Note: the PDK is modified. The flow below ran on ASAP7 with modified .lib files, in which the cells' delays, pin capacitances and power were randomly rescaled. The results are therefore not those of the original ASAP7. The other PDK files (.lef, .gds, wire RC) are unchanged.

==> config.mk <==
export PLATFORM = asap7
export DESIGN_NAME = sop_truth_table_scanner_flat
export DESIGN_NICKNAME = d
export VERILOG_FILES = /design/src/rtl/sop_truth_table_scanner_if.sv /design/src/rtl/sop_truth_table_scanner.sv /design/src/flat_wrapper.sv
export SDC_FILE = /design/constraint.sdc
export NUM_CORES = 1
export LEC_CHECK = 0
export ABC_AREA = 0
export ABC_CLOCK_PERIOD_IN_PS = 165
export BC_NLDM_LIB_FILES = /design/modified/asap7sc7p5t_AO_RVT_FF_nldm_211120.lib /design/modified/asap7sc7p5t_INVBUF_RVT_FF_nldm_220122.lib /design/modified/asap7sc7p5t_OA_RVT_FF_nldm_211120.lib /design/modified/asap7sc7p5t_SIMPLE_RVT_FF_nldm_211120.lib /design/modified/asap7sc7p5t_SEQ_RVT_FF_nldm_220123.lib
export BUFFER_PORTS_ARGS = -buffer_cell BUFx4_ASAP7_75t_R
export CORE_MARGIN = 2.5
export CORE_UTILIZATION = 45
export CORNER = BC
export DETAILED_ROUTE_END_ITERATION = 6
export GPL_TIMING_DRIVEN = 0
export PLACE_DENSITY = 0.7
export SLEW_MARGIN = 25
export SYNTH_ARGS = -nofsm -noshare
export SYNTH_HDL_FRONTEND = slang
export SYNTH_SLANG_ARGS = --single-unit
==> constraint.sdc <==
# times in ps, capacitances in fF
create_clock -name clk -period 165 [get_ports clk]
set_input_delay 24.75 -clock clk [delete_from_list [all_inputs] [get_ports clk]]
set_output_delay 24.75 -clock clk [all_outputs]
set_load 5 [all_outputs]
==> src/rtl/sop_truth_table_scanner_if.sv <==
// sop_truth_table_scanner_if: start/f request side and sweep results of the truth-table scanner
interface sop_truth_table_scanner_if;
  logic start, f, a, b, c, d, busy, done, match;
  logic [15:0] mask;
  logic [4:0] count;
  modport master (output start, f, input a, b, c, d, busy, done, mask, count, match);
  modport slave (input start, f, output a, b, c, d, busy, done, mask, count, match);
endinterface

==> src/rtl/sop_truth_table_scanner.sv <==
// sop_truth_table_scanner: sweeps abcd over 0..15, samples f into a minterm mask, counts ones, compares to EXPECTED_MASK
module sop_truth_table_scanner #(
  parameter logic [15:0] EXPECTED_MASK = 16'h7310,
  parameter int SETTLE = 0
) (
  input logic clk,
  input logic reset,
  sop_truth_table_scanner_if.slave bus
);
  typedef enum logic [1:0] {IDLE, SWEEP, DONE} state_t;
  localparam logic [3:0] SETTLE_W = 4'(SETTLE);
  state_t state_q, state_d;
  logic [3:0] idx_q, idx_d, wait_q, wait_d;
  logic [15:0] mask_q, mask_d;
  logic [4:0] count_q, count_d;
  logic busy_q, busy_d, done_q, done_d, match_q, match_d;
  // idx_q doubles as the abcd drive register; it is forced to 0 outside SWEEP
  always_ff @(posedge clk) begin
    if (reset) begin
      state_q <= IDLE;
      idx_q <= '0;
      wait_q <= '0;
      mask_q <= '0;
      count_q <= '0;
      busy_q <= 1'b0;
      done_q <= 1'b0;
      match_q <= 1'b0;
    end else begin
      state_q <= state_d;
      idx_q <= idx_d;
      wait_q <= wait_d;
      mask_q <= mask_d;
      count_q <= count_d;
      busy_q <= busy_d;
      done_q <= done_d;
      match_q <= match_d;
    end
  end
  always_comb begin
    state_d = state_q;
    idx_d = idx_q;
    wait_d = wait_q;
    mask_d = mask_q;
    count_d = count_q;
    busy_d = busy_q;
    done_d = 1'b0;
    match_d = match_q;
    case (state_q)
      IDLE: if (bus.start) begin
        state_d = SWEEP;
        idx_d = '0;
        wait_d = '0;
        mask_d = '0;
        count_d = '0;
        match_d = 1'b0;
        busy_d = 1'b1;
      end
      SWEEP: if (wait_q == SETTLE_W) begin
        mask_d[idx_q] = bus.f;
        count_d = count_q + {4'b0, bus.f};
        wait_d = '0;
        idx_d = (idx_q == 4'hF) ? 4'h0 : idx_q + 4'h1;
        if (idx_q == 4'hF) begin
          state_d = DONE;
          busy_d = 1'b0;
          done_d = 1'b1;
          match_d = (mask_d == EXPECTED_MASK);
        end
      end else begin
        wait_d = wait_q + 4'h1;
      end
      DONE: state_d = IDLE;
      default: state_d = IDLE;
    endcase
  end
  assign {bus.a, bus.b, bus.c, bus.d} = idx_q;
  assign bus.busy = busy_q;
  assign bus.done = done_q;
  assign bus.mask = mask_q;
  assign bus.count = count_q;
  assign bus.match = match_q;
endmodule

==> src/flat_wrapper.sv <==
// flat-port wrapper written by rule: the top's interface ports become plain ports
module sop_truth_table_scanner_flat 
#(
  parameter logic [15:0] EXPECTED_MASK = 16'h7310,
  parameter int SETTLE = 0
)
  (clk, reset, bus_start, bus_f, bus_a, bus_b, bus_c, bus_d, bus_busy, bus_done, bus_mask, bus_count, bus_match);
  sop_truth_table_scanner_if bus_i ();
  input logic clk;
  input logic reset;
  input wire logic [$bits(bus_i.start)-1:0] bus_start;
  input wire logic [$bits(bus_i.f)-1:0] bus_f;
  output wire logic [$bits(bus_i.a)-1:0] bus_a;
  output wire logic [$bits(bus_i.b)-1:0] bus_b;
  output wire logic [$bits(bus_i.c)-1:0] bus_c;
  output wire logic [$bits(bus_i.d)-1:0] bus_d;
  output wire logic [$bits(bus_i.busy)-1:0] bus_busy;
  output wire logic [$bits(bus_i.done)-1:0] bus_done;
  output wire logic [$bits(bus_i.mask)-1:0] bus_mask;
  output wire logic [$bits(bus_i.count)-1:0] bus_count;
  output wire logic [$bits(bus_i.match)-1:0] bus_match;
  assign bus_i.start = bus_start;
  assign bus_i.f = bus_f;
  assign bus_a = bus_i.a;
  assign bus_b = bus_i.b;
  assign bus_c = bus_i.c;
  assign bus_d = bus_i.d;
  assign bus_busy = bus_i.busy;
  assign bus_done = bus_i.done;
  assign bus_mask = bus_i.mask;
  assign bus_count = bus_i.count;
  assign bus_match = bus_i.match;
  sop_truth_table_scanner #(.EXPECTED_MASK(EXPECTED_MASK), .SETTLE(SETTLE)) u_core (.clk(clk), .reset(reset), .bus(bus_i));
endmodule
==> asap7_excerpts/config.mk <==
# Excerpt of asap7/config.mk
# A value set with ?= is a default, which the design's own settings replace.
export DONT_USE_CELLS          = *x1p*_ASAP7* *xp*_ASAP7*
export DONT_USE_CELLS          += SDF* ICG*
export IO_PLACER_H             ?= M4
export IO_PLACER_V             ?= M5
export MIN_ROUTING_LAYER       ?= M2
export MIN_CLK_ROUTING_LAYER   ?= M4
export MAX_ROUTING_LAYER       ?= M7
==> asap7_excerpts/tech.lef <==
# Excerpt of asap7/lef/asap7_tech_1x_201209.lef
LAYER M2
  TYPE ROUTING ;
  DIRECTION HORIZONTAL ;
  WIDTH 0.018 ;
  PITCH 0.045 0.036 ;
END M2
LAYER M3
  TYPE ROUTING ;
  DIRECTION VERTICAL ;
  PITCH 0.036 ;
  WIDTH 0.018 ;
END M3
LAYER M4
  TYPE ROUTING ;
  DIRECTION HORIZONTAL ;
  PITCH 0.048 ;
  WIDTH 0.024 ;
END M4
LAYER M5
  TYPE ROUTING ;
  DIRECTION VERTICAL ;
  PITCH 0.048 ;
  WIDTH 0.024 ;
END M5
LAYER M6
  TYPE ROUTING ;
  DIRECTION HORIZONTAL ;
  PITCH 0.064 ;
  WIDTH 0.032 ;
END M6
LAYER M7
  TYPE ROUTING ;
  DIRECTION VERTICAL ;
  PITCH 0.064 ;
  WIDTH 0.032 ;
  TYPE ROUTING ;
  DIRECTION VERTICAL ;
END M7
# Excerpt of asap7/lef/asap7sc7p5t_28_R_1x_220121a.lef
SITE asap7sc7p5t
  CLASS CORE ;
  SIZE 0.054 BY 0.270 ;
END asap7sc7p5t
==> asap7_excerpts/setRC.tcl <==
# Excerpt of asap7/setRC.tcl
# Resistance in kohm and capacitance in fF, per um of wire. Final timing uses extracted values instead.
set_layer_rc -layer M2 -resistance 4.62311E-02 -capacitance 1.84542E-01
set_layer_rc -layer M3 -resistance 3.63251E-02 -capacitance 1.53955E-01
set_layer_rc -layer M4 -resistance 2.03083E-02 -capacitance 1.89434E-01
set_layer_rc -layer M5 -resistance 1.93005E-02 -capacitance 1.71593E-01
set_layer_rc -layer M6 -resistance 1.18619E-02 -capacitance 1.76146E-01
set_layer_rc -layer M7 -resistance 1.25311E-02 -capacitance 1.47030E-01
set_wire_rc -signal -resistance 3.23151E-02 -capacitance 1.73323E-01
set_wire_rc -clock -resistance 5.13971E-02 -capacitance 1.44549E-01
==> asap7_excerpts/modified/cells.lib <==
/* Modified .lib (not the original ASAP7 values) */
/* Excerpt of the modified library that the flow read. It holds, for a selection of cell families,
   the type with the most instances after synthesis (run 1). It also covers part of the worst setup
   path after synthesis (run 1). Delay tables are given for some arcs of that path, cut to the rows
   and columns near its slews and loads. The other tables are samples, cut to their first index
   points. Units and nominal conditions, the same in each file, are given once. Everything else is
   left out. */
/* /design/modified/asap7sc7p5t_AO_RVT_FF_nldm_211120.lib (modified) */
library (asap7sc7p5t_AO_RVT_FF_nldm_211120) {
  delay_model : table_lookup;
  capacitive_load_unit (1,ff);
  leakage_power_unit : "1pW";
  time_unit : "1ps";
  voltage_unit : "1V";
  nom_voltage : 0.77;
  lu_table_template (delay_template_7x7_x1) {
    variable_1 : input_net_transition;
    variable_2 : total_output_net_capacitance;
  }
  power_lut_template (power_template_7x7_x1) {
    variable_1 : input_transition_time;
    variable_2 : total_output_net_capacitance;
  }
  cell (AO21x1_ASAP7_75t_R) {
    area : 0.08748;
    leakage_power () {
      value : 44.2882;
    }
    pin (Y) {
      direction : output;
      function : "(A1 * A2) + (B)";
      timing () {
        related_pin : "A1";
        timing_sense : positive_unate;
        timing_type : combinational;
        cell_rise (delay_template_7x7_x1) {
          index_1 ("5, 10, 20");
          index_2 ("0.72, 1.44");
          values ( \
            "6.89108, 8.16234", \
            "7.38175, 8.65508", \
            "8.19414, 9.49077" \
          );
        }
      }
      internal_power () {
        related_pin : "B";
        when : "(!A1 * !A2)";
        rise_power (power_template_7x7_x1) {
          index_1 ("5, 10");
          index_2 ("0.72, 1.44");
          values ( \
            "0.222968, 0.233457", \
            "0.212262, 0.220893" \
          );
        }
      }
    }
    pin (A1) {
      direction : input;
      capacitance : 0.440206;
    }
    pin (A2) {
      direction : input;
      capacitance : 0.450263;
    }
    pin (B) {
      direction : input;
      capacitance : 0.450469;
    }
  }
}
/* /design/modified/asap7sc7p5t_INVBUF_RVT_FF_nldm_220122.lib (modified) */
library (asap7sc7p5t_INVBUF_RVT_FF_nldm_211120) {
  lu_table_template (delay_template_7x7_x1) {
    variable_1 : input_net_transition;
    variable_2 : total_output_net_capacitance;
  }
  power_lut_template (power_template_7x7_x1) {
    variable_1 : input_transition_time;
    variable_2 : total_output_net_capacitance;
  }
  cell (BUFx2_ASAP7_75t_R) {
    area : 0.0729;
    leakage_power () {
      value : 63.4944;
    }
    pin (Y) {
      direction : output;
      function : "A";
      timing () {
        related_pin : "A";
        timing_sense : positive_unate;
        timing_type : combinational;
        cell_rise (delay_template_7x7_x1) {
          index_1 ("5, 10, 20");
          index_2 ("1.44, 2.88");
          values ( \
            "9.49642, 11.2079", \
            "10.6375, 12.3446", \
            "12.6597, 14.3561" \
          );
        }
      }
      internal_power () {
        related_pin : "A";
        rise_power (power_template_7x7_x1) {
          index_1 ("5, 10");
          index_2 ("1.44, 2.88, 5.76");
          values ( \
            "0.308671, 0.322757, 0.337708", \
            "0.299431, 0.311697, 0.32593" \
          );
        }
      }
    }
    pin (A) {
      direction : input;
      capacitance : 0.55396;
    }
  }
  cell (INVx1_ASAP7_75t_R) {
    area : 0.04374;
    leakage_power () {
      value : 24.7883;
    }
    pin (Y) {
      direction : output;
      function : "!A";
      timing () {
        related_pin : "A";
        timing_sense : negative_unate;
        timing_type : combinational;
        cell_rise (delay_template_7x7_x1) {
          index_1 ("5, 10, 20");
          index_2 ("0.72, 1.44");
          values ( \
            "3.50068, 4.83177", \
            "4.49689, 5.96524", \
            "5.90671, 7.85713" \
          );
        }
      }
    }
    pin (A) {
      direction : input;
      capacitance : 0.656367;
    }
  }
}
/* /design/modified/asap7sc7p5t_OA_RVT_FF_nldm_211120.lib (modified) */
library (asap7sc7p5t_OA_RVT_FF_nldm_211120) {
  lu_table_template (delay_template_7x7_x1) {
    variable_1 : input_net_transition;
    variable_2 : total_output_net_capacitance;
  }
  cell (OAI21x1_ASAP7_75t_R) {
    area : 0.11664;
    leakage_power () {
      value : 48.5345;
    }
    pin (Y) {
      direction : output;
      function : "(!A1 * !A2) + (!B)";
      timing () {
        related_pin : "A1";
        timing_sense : negative_unate;
        timing_type : combinational;
        cell_rise (delay_template_7x7_x1) {
          index_1 ("5, 10, 20");
          index_2 ("0.72, 1.44, 2.88");
          values ( \
            "6.93793, 8.68144, 12.0548", \
            "8.30786, 10.024, 13.4077", \
            "10.5941, 12.7168, 16.3413" \
          );
        }
      }
    }
    pin (A1) {
      direction : input;
      capacitance : 1.12768;
    }
    pin (A2) {
      direction : input;
      capacitance : 0.981817;
    }
    pin (B) {
      direction : input;
      capacitance : 1.25479;
    }
  }
}
/* /design/modified/asap7sc7p5t_SIMPLE_RVT_FF_nldm_211120.lib (modified) */
library (asap7sc7p5t_SIMPLE_RVT_FF_nldm_250407) {
  lu_table_template (delay_template_7x7) {
    variable_1 : input_net_transition;
    variable_2 : total_output_net_capacitance;
  }
  cell (AND2x4_ASAP7_75t_R) {
    area : 0.1458;
    pin (Y) {
      direction : output;
      function : "(A * B)";
      timing () {
        related_pin : "B";
        timing_sense : positive_unate;
        timing_type : combinational;
        cell_rise (delay_template_7x7) {
          index_1 ("10, 20, 40");
          index_2 ("2.88, 5.76");
          values ( \
            "16.1266, 18.7183", \
            "18.8079, 21.415", \
            "22.293, 24.9365" \
          );
        }
      }
    }
    pin (A) {
      direction : input;
      capacitance : 0.880066;
    }
    pin (B) {
      direction : input;
      capacitance : 0.848094;
    }
  }
  cell (AND4x1_ASAP7_75t_R) {
    area : 0.10206;
    cell_leakage_power : 37.7264;
    leakage_power () {
      value : 37.7264;
    }
    pin (Y) {
      direction : output;
      function : "(A * B * C * D)";
    }
    pin (A) {
      direction : input;
      capacitance : 0.51292;
    }
    pin (B) {
      direction : input;
      capacitance : 0.47881;
    }
    pin (C) {
      direction : input;
      capacitance : 0.477447;
    }
    pin (D) {
      direction : input;
      capacitance : 0.491444;
    }
  }
  cell (NAND2x1_ASAP7_75t_R) {
    area : 0.08748;
    cell_leakage_power : 39.4323;
    leakage_power () {
      value : 39.4323;
    }
    pin (Y) {
      direction : output;
      function : "(!A) + (!B)";
      timing () {
        related_pin : "A";
        timing_sense : negative_unate;
        timing_type : combinational;
        cell_rise (delay_template_7x7) {
          index_1 ("5, 10, 20");
          index_2 ("0.72, 1.44, 2.88");
          values ( \
            "5.50601, 6.92761, 9.691", \
            "6.66973, 8.09982, 10.882", \
            "8.72895, 10.4305, 13.3224" \
          );
        }
      }
    }
    pin (A) {
      direction : input;
      capacitance : 0.809235;
    }
    pin (B) {
      direction : input;
      capacitance : 0.810412;
    }
  }
  cell (NOR2x1_ASAP7_75t_R) {
    area : 0.08748;
    cell_leakage_power : 34.4047;
    leakage_power () {
      value : 34.4047;
    }
    pin (Y) {
      direction : output;
      function : "(!A * !B)";
    }
    pin (A) {
      direction : input;
      capacitance : 0.71903;
    }
    pin (B) {
      direction : input;
      capacitance : 0.728765;
    }
  }
  cell (NOR3x1_ASAP7_75t_R) {
    area : 0.16038;
    pin (Y) {
      direction : output;
      function : "(!A * !B * !C)";
      timing () {
        related_pin : "C";
        timing_sense : negative_unate;
        timing_type : combinational;
        cell_fall (delay_template_7x7) {
          index_1 ("10, 20, 40");
          index_2 ("1.44, 2.88");
          values ( \
            "13.2249, 16.9225", \
            "16.4152, 20.1668", \
            "21.4131, 26.05" \
          );
        }
      }
    }
    pin (A) {
      direction : input;
      capacitance : 0.947252;
    }
    pin (B) {
      direction : input;
      capacitance : 0.921683;
    }
    pin (C) {
      direction : input;
      capacitance : 0.895752;
    }
  }
  cell (OR3x1_ASAP7_75t_R) {
    area : 0.08748;
    cell_leakage_power : 32.0349;
    leakage_power () {
      value : 32.0349;
    }
    pin (Y) {
      direction : output;
      function : "(A) + (B) + (C)";
    }
    pin (A) {
      direction : input;
      capacitance : 0.568715;
    }
    pin (B) {
      direction : input;
      capacitance : 0.533473;
    }
    pin (C) {
      direction : input;
      capacitance : 0.562253;
    }
  }
  cell (OR3x2_ASAP7_75t_R) {
    area : 0.10206;
    pin (Y) {
      direction : output;
      function : "(A) + (B) + (C)";
      timing () {
        related_pin : "C";
        timing_sense : positive_unate;
        timing_type : combinational;
        cell_fall (delay_template_7x7) {
          index_1 ("10, 20, 40");
          index_2 ("1.44, 2.88");
          values ( \
            "17.9798, 20.052", \
            "19.1863, 21.2557", \
            "21.2845, 23.3978" \
          );
        }
      }
    }
    pin (A) {
      direction : input;
      capacitance : 0.569477;
    }
    pin (B) {
      direction : input;
      capacitance : 0.533427;
    }
    pin (C) {
      direction : input;
      capacitance : 0.559765;
    }
  }
  cell (XNOR2x1_ASAP7_75t_R) {
    area : 0.17496;
    cell_leakage_power : 67.8344;
    leakage_power () {
      value : 67.8344;
    }
    pin (Y) {
      direction : output;
      function : "(A * B) + (!A * !B)";
      timing () {
        related_pin : "B";
        timing_sense : non_unate;
        timing_type : combinational;
        cell_rise (delay_template_7x7) {
          index_1 ("5, 10");
          index_2 ("0.72, 1.44");
          values ( \
            "6.5908, 8.29833", \
            "7.65379, 9.35088" \
          );
        }
      }
    }
    pin (A) {
      direction : input;
      capacitance : 1.68122;
    }
    pin (B) {
      direction : input;
      capacitance : 1.69924;
    }
  }
}
/* /design/modified/asap7sc7p5t_SEQ_RVT_FF_nldm_220123.lib (modified) */
library (asap7sc7p5t_SEQ_RVT_FF_nldm_220123) {
  lu_table_template (delay_template_7x7) {
    variable_1 : input_net_transition;
    variable_2 : total_output_net_capacitance;
  }
  power_lut_template (passive_power_template_7x1) {
    variable_1 : input_transition_time;
  }
  cell (DFFHQNx1_ASAP7_75t_R) {
    area : 0.2916;
    leakage_power () {
      value : 93.4328;
    }
    pin (QN) {
      direction : output;
      function : "IQN";
      timing () {
        related_pin : "CLK";
        timing_sense : non_unate;
        timing_type : rising_edge;
        cell_rise (delay_template_7x7) {
          index_1 ("5, 10");
          index_2 ("1.44, 2.88, 5.76, 11.52");
          values ( \
            "22.6226, 25.9451, 31.5062, 41.2408", \
            "23.5578, 26.884, 32.4577, 42.2002" \
          );
        }
      }
    }
    pin (CLK) {
      direction : input;
      capacitance : 0.454149;
      internal_power () {
        when : "(!D * !QN)";
        fall_power (passive_power_template_7x1) {
          index_1 ("5, 10, 20");
          values ( \
            "0.934321, 0.926779, 0.920067" \
          );
        }
      }
    }
    pin (D) {
      direction : input;
      capacitance : 0.540574;
    }
    ff (IQN,IQNN) {
      clocked_on : "CLK";
      next_state : "!D";
    }
  }
}
(results with the modified .lib)
======== The excerpt's cells in the synthesized netlist (run 1) ========
instances and area
  cell                           number  area (um2)
  INVx1                          37      1.618
  DFFHQNx1                       34      9.914
  AO21x1                         24      2.100
  BUFx2                          23      1.677
  OR3x1                          14      1.225
  NAND2x1                        11      0.962
  AND4x1                         10      1.021
  NOR2x1                         7       0.612
  OAI21x1                        6       0.700
  OR3x2                          2       0.204
  XNOR2x1                        1       0.175
  NOR3x1                         1       0.160
  AND2x4                         1       0.146
  types not in the excerpt (15)  64      6.998
  all cells                      235     27.512

======== Worst setup path after synthesis (run 1), arc by arc ========
Ideal clock, no wire load.
launch
  path type ............................... reg-to-reg
  launch clock arrival .................... 0.0 ps
arc by arc
  cell      timing arc  edge in and out  input slew (ps)  load (fF)  cell delay (ps)  output arrival (ps)
  DFFHQNx1  CLK to QN   rise to rise     0.0              4.51       28.2             28.2
  AND4x2    A to Y      rise to rise     21.4             2.67       32.0             60.2
  NOR3x1    C to Y      rise to fall     16.5             1.52       15.5             75.7
  OR5x1     D to Y      fall to fall     18.1             2.93       29.6             105.3
  OR3x2     C to Y      fall to fall     16.2             2.17       19.8             125.1
  XNOR2x1   B to Y      fall to rise     8.6              0.85       7.6              132.7
  AND2x4    B to Y      rise to rise     14.0             0.54       15.1             147.8
end of the path
  arrival time ............................ 147.8 ps
  required time ........................... 155.9 ps
  slack ................................... 8.1 ps

(results with the modified .lib)
==> results_dict.tcl, run 1 <==
set metrics [dict create \
    status "finished, final reports clean" \
    grt_use_total 0.0463 \
    synth_largest_area_cell "DFFHQNx1" \
    tightest_slew_ps 32.3 \
    ir_worst_vdd_mv 4.96 \
    syn_avg_cell_area_um2 0.117 \
    area_delta_synth_final_pct 19.3 \
    initial_core_util 0.468 \
    gp_congestion 0.539 \
    drt_wl_total_um 616 \
    die_w_um 12.8 \
    rsz0062_at_grt "no" \
    finalClockSkew_ps 2.17 \
    antennaDiodeCount 0 \
    hold_path_class "in2reg" \
    cp.arrival_ps 187 \
    holdBufCountCts 0 \
    drc_errors 0 \
    crit_fanout 7 \
    ys_types 28 \
    multi_input_area_um2 14.3 \
    setup_violations 0 \
    critPathLaunchType "flop" \
    synth_ff_type "DFFHQNx1" \
    slew_violations 0 \
    grt-busiest-layer "M2" \
    async_flop_share 0 \
    dp.cells 321 \
    portBuffers 30 \
    dpl.hpwl_um 463 \
    drt.antenna.violating_nets 0 \
    critPathCaptureType "flop" \
    critPathKind "reg2reg" \
    vias_per_cell 6.75 \
    path_clk_slew_ps 18 \
    overflow 0 \
    post-cts-setup-buffers 0 \
    hold_viol_final 0 \
    cts_tree "done" \
    grt_max_degree 13 \
    fin_crit_ps 159 \
    wl_per_cell_um 1.87 \
    grt_util_m4 0.0189 \
    period_share 0.964 \
    die_h_um 12.8 \
    cts-buffers-inserted 5 \
    num_vias 2222 \
    finalSetupTns_ps 0 \
    synth_area_um2 27.5 \
    drv_cap 0 \
    drtIter0Drc 70 \
    grt_pass1_vias 2040 \
    final_nets 276 \
    firstDrtPassIters 3 \
    whs_ps 5.21 \
    synth.area.top_cells "DFFHQNx1 (36%), AO21x1 (7.6%), BUFx2 (6.1%), INVx1 (5.9%), OR4x1 (4.8%)" \
    final-seq-area_um2 9.93 \
    root_buffer "BUFx2" \
    numClockSinks 34 \
    slew_headroom 0.899 \
    io_pins 32 \
    cellLeakagePower_nw 13.0 \
    yosysWarnings 1 \
    grt_pass1_wl_um 990 \
    clock_path_buffers 2 \
    clk_latency_ps 28 \
    power_density_nw_per_um2 20600 \
    nFillCells 328 \
    ys_ff_latch 34 \
    row_count 28 \
    cts-resized-gates 0 \
    yosysTopAreaCellShare 0.360 \
    grt_use_m3 0.0882 \
    syn_nets 239 \
    fin_cells 329 \
    ys_seq_area_frac 0.360 \
    finalPower_w 0.000675 \
    max_clock_freq_mhz 6280 \
    synth_cells 235 \
    htree_levels 2 \
    die_area_um2 164 \
    fp.coreArea_um2 58.8 \
    drive_above_1_share 0.308 \
    use_m2 0.101 \
    cp.required_ps 193 \
    utilization 0.559 \
]
[metal layers]
metal | wire length (um) | vias up
M1 | - | 896
M2 | 230 | 1169
M3 | 281 | 132
M4 | 77 | 25
M5 | 26 | 0
M6 | 0 | 0
M7 | 0 | -
[final cells by class]
type | count | share of cell area
Buffer | 23 | 0.0511
Clock buffer | 5 | 0.0111
Clock inverter | 3 | 0.00755
Inverter | 37 | 0.0493
Multi-Input combinational cell | 141 | 0.436
Sequential cell | 34 | 0.302
Tap cell | 56 | 0.0497
Timing Repair Buffer | 30 | 0.0933
[sequential cells by signal (all words and copies together), names as in the netlist]
signal and cells:
u_core.bus.done 1, u_core.bus.match 1, u_core.state_q 2, u_core.idx_q 4, u_core.bus.busy 1, u_core.bus.count 5
u_core.bus.mask 16, u_core.wait_q 4
[critical path: stages, from the launching register on]
cell and delay (ps):
DFFHQNx2 31, AND4x2 32, NOR3x1 17, OR5x1 31, OR3x2 20, XNOR2x1 13
AND2x4 13
[power breakdown]
part           internal, W  total [W]  switching, W
clock network    0.0000710   0.000184      0.000113
registers         0.000402   0.000405    0.00000320
logic            0.0000413  0.0000855     0.0000442
[path summary, 6_finish.rpt]
path | cells after the start | startpoint | slack (ps) | to
worst max register to register | 6 | u_core.wait_q[0] | 6 | u_core.bus.count[4]
worst min-delay path | 2 | reset | 5 | u_core.wait_q[1]
worst min register to register | 1 | u_core.bus.match | 23 | u_core.bus.match
worst max-delay path | 6 | u_core.wait_q[0] | 6 | u_core.bus.count[4]
[cell usage in the layout (no fill, tap or decap), types with 7 or more instances in the layout]
cell / n
AND2x2: 8
AND4x1: 10
AO21x1: 24
AO32x1: 10
BUFx2: 28
BUFx4: 30
DFFHQNx1: 33
INVx1: 37
NAND2x1: 11
NOR2x1: 7
OR3x1: 14
OR4x1: 13
[kinds of logic after synthesis]
| family | after synthesis | synth area share |
|---|---|---|
| AOI/OAI and AO/OA | 56 | 0.217 |
| xor gates and xnor gates | 2 | 0.0122 |
| DFF | 34 | 0.360 |
| and+or+nand+nor | 83 | 0.290 |
| buffers and inverters | 60 | 0.120 |
[per-stage QoR]
stage                     worst slack, ps  cell area [um2]
after detailed placement            0.336             32.2
after CTS                            1.59             32.8
after global routing                0.960             32.8
after floorplan                      8.06             27.5
after global placement               2.54             32.2
final                                5.86             32.8
[cells in the mapped netlist (2+ instances only)]
library cell,count
INVx1,37
DFFHQNx1,34
AO21x1,24
BUFx2,23
OR3x1,14
OR4x1,13
NAND2x1,11
AND4x1,10
AO32x1,10
AND2x2,8
NOR2x1,7
AND3x1,6
OAI21x1,6
AND5x1,5
OAI22x1,5
OA21x2,4
AOI21x1,3
OA211x2,2
OR2x2,2
OR3x2,2
OR5x1,2
Power figures use the tool's default switching activity.
==> run 2, diff against run 1 <==
- RECOVER_POWER: not set -> 50
(results with the modified .lib)
==> results_dict.tcl, run 2 (same netlist as run 1, synthesis figures left out) <==
set metrics [dict create \
    status "finished, final reports clean" \
    drt_wl_total_um 614 \
    final_nets 276 \
    slew_violations 0 \
    firstDrtPassIters 3 \
    htree_levels 2 \
    ir_worst_vdd_mv 4.98 \
    rrSetupSlack_ps 6 \
    antennaDiodeCount 0 \
    cellLeakagePower_nw 13.0 \
    portBuffers 30 \
    final-seq-area_um2 9.93 \
    grt_max_degree 13 \
    largest_register_ff_count 16 \
    utilization 0.558 \
    clk_latency_ps 28 \
    hold_path_class "in2reg" \
    pwr-share-comb 0.127 \
    timing.rr.end "u_core.bus.count[4]" \
    fp.coreArea_um2 58.8 \
    nFillCells 329 \
    finalClockSkew_ps 2.15 \
    drt.antenna.violating_nets 0 \
    clock_path_buffers 2 \
    path_clk_slew_ps 18 \
    reg2regPathDepth 6 \
    area_delta_synth_final_pct 19.3 \
    crit_start "u_core.wait_q[0]" \
    power_density_nw_per_um2 20600 \
    multi_input_area_um2 14.3 \
    switching_share 0.238 \
    cts_tree "done" \
    endpoint "u_core.bus.count[4]" \
    p_seq_frac 0.600 \
    p_sw_w 0.000161 \
    dp.cells 321 \
    slew_headroom 0.898 \
    fin_crit_ps 159 \
    root_buffer "BUFx2" \
    drive_above_1_share 0.304 \
    final_common_cell "INVx1" \
    cp.arrival_ps 187 \
    row_count 28 \
    hold_viol_final 0 \
    r2r-start "u_core.wait_q[0]" \
    vias_per_cell 6.75 \
    gp_congestion 0.539 \
    cp.required_ps 193 \
    numClockSinks 34 \
    finalSetupTns_ps 0 \
    wl_per_cell_um 1.87 \
    num_vias 2221 \
    intPower_w 0.000515 \
    die_area_um2 164 \
    rsz0062_at_grt "no" \
    crit_fanout 7 \
    period_share 0.964 \
    die_h_um 12.8 \
    die_w_um 12.8 \
    grt_pass1_wl_um 990 \
    critPathKind "reg2reg" \
    critPathCaptureType "flop" \
    layout_common_cells "INVx1 (37), DFFHQNx1 (33), BUFx4 (30), BUFx2 (28), AO21x1 (24)" \
    grt_use_total 0.0463 \
    tightest_slew_ps 32.6 \
    critPathLaunchType "flop" \
    io_pins 32 \
    drtIter0Drc 74 \
    dpl.hpwl_um 463 \
    grt_pass1_vias 2040 \
    drc_errors 0 \
    holdBufCountCts 0 \
    initial_core_util 0.468 \
    cts-buffers-inserted 5 \
    drv_cap 0 \
    fin_cells 329 \
    whs_ps 5.02 \
    overflow 0 \
    max_clock_freq_mhz 6280 \
    setup_violations 0 \
    clockPowerShare 0.273 \
    finalPower_w 0.000675 \
]
run 2: worst min path at each step:
stage | startpoint | to | slack (ps) | cells past startpoint
floorplan | u_core.bus.match | u_core.bus.match | 22 | 1
global placement | u_core.bus.match | u_core.bus.match | 22 | 1
detailed placement | u_core.bus.match | u_core.bus.match | 23 | 1
finish | reset | u_core.wait_q[1] | 5 | 2
CTS | reset | u_core.wait_q[3] | 5 | 2
global route | reset | u_core.wait_q[3] | 4 | 2
run 2: routing by layer:
metal,GRT usage,wire [um],up-vias
M1,-,-,896
M2,0.101,231,1163
M3,0.0882,279,138
M4,0.0189,77,24
M5,0.0168,25,0
M6,0,0,0
M7,0,0,-
run 2: critical path, stage by stage, from the launching register on:
cell      delay [ps]
DFFHQNx2          31
AND4x2            32
NOR3x1            17
OR5x1             31
OR3x2             20
XNOR2x1           13
AND2x4            13
run 2: final cells by class:
type / count / area share
multi-input cells: 141 / 0.435
flip-flops and latches: 34 / 0.303
repair buffers: 30 / 0.0933
plain buffers: 23 / 0.0511
well taps: 56 / 0.0498
inverters: 37 / 0.0493
clock buffers: 5 / 0.0111
clock inverters: 3 / 0.00755
run 2: metrics by stage:
stage	setup WS [ps]	instance area (um2)
final	5.86	32.8
after global routing	0.952	32.8
after detailed placement	0.336	32.2
after floorplan	8.06	27.5
after global placement	2.54	32.2
after CTS	1.59	32.8
run 2: timing repair:
action                                  in CTS  in global routing
resized for setup                            0                  1
endpoints found under the hold margin        0                  0
setup buffers                                0                  0
endpoints found under the setup margin       0                  1
run 2: power by group through the flow:
stage	sequential, W	combinational [W]	clock, W
3_3_place_gp	0.000421	0.0000851	0
6_report	0.000405	0.0000854	0.000185
3_5_place_dp	0.000421	0.0000850	0
5_1_grt	0.000405	0.0000890	0.000195
2_1_floorplan	0.000420	0.0000657	0
4_1_cts	0.000406	0.0000851	0.000186
==> run 3, diff against run 2 <==
- CTS_CLUSTER_DIAMETER: not set -> 10
- REMOVE_ABC_BUFFERS: not set -> 1
(results with the modified .lib)
==> results_dict.tcl, run 3 (same netlist as run 1, synthesis figures left out) <==
set metrics [dict create \
    grt_pass1_vias 1856 \
    finalPower_w 0.000743 \
    drtIter0Drc 61 \
    row_count 28 \
    slew_violations 0 \
    dpl.hpwl_um 432 \
    crit_path_top_delay_cell "DFFHQNx1" \
    hold_path_class "in2reg" \
    htree_levels 2 \
    cts-buffers-inserted 5 \
    timing.rr.end "u_core.bus.match" \
    critPathMaxStageDelay_ps 44 \
    numClockSinks 34 \
    io_pins 32 \
    cts-resized-gates 0 \
    cp.required_ps 187 \
    final_common_cell "INVx1" \
    cts_tree "done" \
    switching_share 0.203 \
    finalClockSkew_ps 2.35 \
    rsz0062_at_grt "no" \
    hold_viol_final 0 \
    layout_common_cells "INVx1 (37), DFFHQNx1 (33), BUFx4 (31), AO21x1 (24), OR3x1 (14)" \
    fin_crit_ps 162 \
    rrSetupSlack_ps 3 \
    die_area_um2 164 \
    period_share 0.984 \
    crit_family "simple AND/OR/NAND/NOR gates" \
    clockPowerShare 0.350 \
    min_from "reset" \
    nFillCells 330 \
    overflow 0 \
    cp.arrival_ps 184 \
    path_cells "INVx1 -> AND5x1 -> AO221x1 -> OR4x1 -> OR5x1 -> OAI21x1" \
    wl_per_cell_um 1.92 \
    wl_m3_um 272 \
    finalSetupTns_ps 0 \
    final_nets 254 \
    critPathLaunchType "flop" \
    root_buffer "BUFx2" \
    grt_max_degree 20 \
    drt.antenna.violating_nets 0 \
    initial_core_util 0.468 \
    cellLeakagePower_nw 12.1 \
    status "finished, final reports clean" \
    p_seq_frac 0.553 \
    drv_cap 0 \
    min_to "u_core.wait_q[1]" \
    area_delta_synth_final_pct 14.5 \
    path_clk_slew_ps 17 \
    drc_errors 0 \
    die_w_um 12.8 \
    power_density_nw_per_um2 23600 \
    firstDrtPassIters 3 \
    grt_use_total 0.0430 \
    drive_above_1_share 0.247 \
    intPower_w 0.000592 \
    gp_congestion 0.520 \
    wirelength_m2_um 235 \
    largest_register_ff_count 16 \
    die_h_um 12.8 \
    slew_headroom 0.828 \
    hold_depth 2 \
    drt_wl_total_um 588 \
    num_vias 2111 \
    vias_per_cell 6.88 \
    setup_violations 0 \
    tightest_slew_ps 54.9 \
    clock_path_buffers 2 \
    post-cts-setup-buffers 0 \
    r2r-start "u_core.idx_q[0]" \
    reg2regPathDepth 6 \
    p_sw_w 0.000151 \
    wl_m4_um 60 \
    grt_pass1_wl_um 926 \
    max_clock_freq_mhz 6160 \
    antennaDiodeCount 0 \
    ir_worst_vdd_mv 5.17 \
    crit_fanout 19 \
    clk_latency_ps 28 \
    holdBufCountCts 0 \
    worst-path-buf-inv 1 \
    critPathCaptureType "flop" \
    portBuffers 31 \
    fp.coreArea_um2 58.8 \
    critPathKind "reg2reg" \
    pwr-share-comb 0.097 \
]
==> run 3: power by group through the flow <==
stage | registers, W | logic [W] | clock network [W]
4_1_cts | 0.000411 | 0.0000724 | 0.000261
5_1_grt | 0.000410 | 0.0000753 | 0.000271
3_5_place_dp | 0.000425 | 0.0000722 | 0
6_report | 0.000410 | 0.0000723 | 0.000260
3_3_place_gp | 0.000425 | 0.0000718 | 0
2_1_floorplan | 0.000424 | 0.0000513 | 0
==> run 3: how the worst max path moves through the flow <==
stage / start / cells past startpoint / to
global route: u_core.idx_q[0] / 6 / u_core.bus.match
floorplan: u_core.wait_q[0] / 6 / u_core.bus.count[4]
detailed placement: u_core.wait_q[0] / 6 / u_core.bus.count[4]
finish: u_core.idx_q[0] / 6 / u_core.bus.match
CTS: u_core.wait_q[0] / 6 / u_core.bus.count[4]
global placement: u_core.wait_q[0] / 6 / u_core.bus.count[4]
==> run 3: per-stage QoR <==
stage	utilization	hold slack, ps	setup WS, ps	instance area (um2)	instances
after floorplan	-	21.2	8.06	25.8	212
after global placement	0.521	22.2	1.86	30.6	299
after detailed placement	0.521	22.6	1.81	30.6	299
after CTS	0.536	7.10	2.38	31.5	307
after global routing	0.536	5.91	0.0717	31.5	307
final	0.536	7.47	2.63	31.5	307
==> run 3: final cells by class <==
class	count	area, um2	share of cell area
Multi-Input combinational cell	141	14.3	0.454
Clock buffer	7	0.773	0.0245
Clock inverter	1	0.0875	0.00278
Inverter	37	1.62	0.0514
Tap cell	56	1.63	0.0518
Sequential cell	34	9.93	0.315
Timing Repair Buffer	31	3.16	0.100
==> run 3: routing by layer <==
metal	global-route usage	vias up	part of all wire
M1	-	853	-
M2	0.0929	1124	0.40
M3	0.0822	109	0.46
M4	0.0208	25	0.10
M5	0.0128	0	0.032
M6	0	0	0
M7	0	-	0
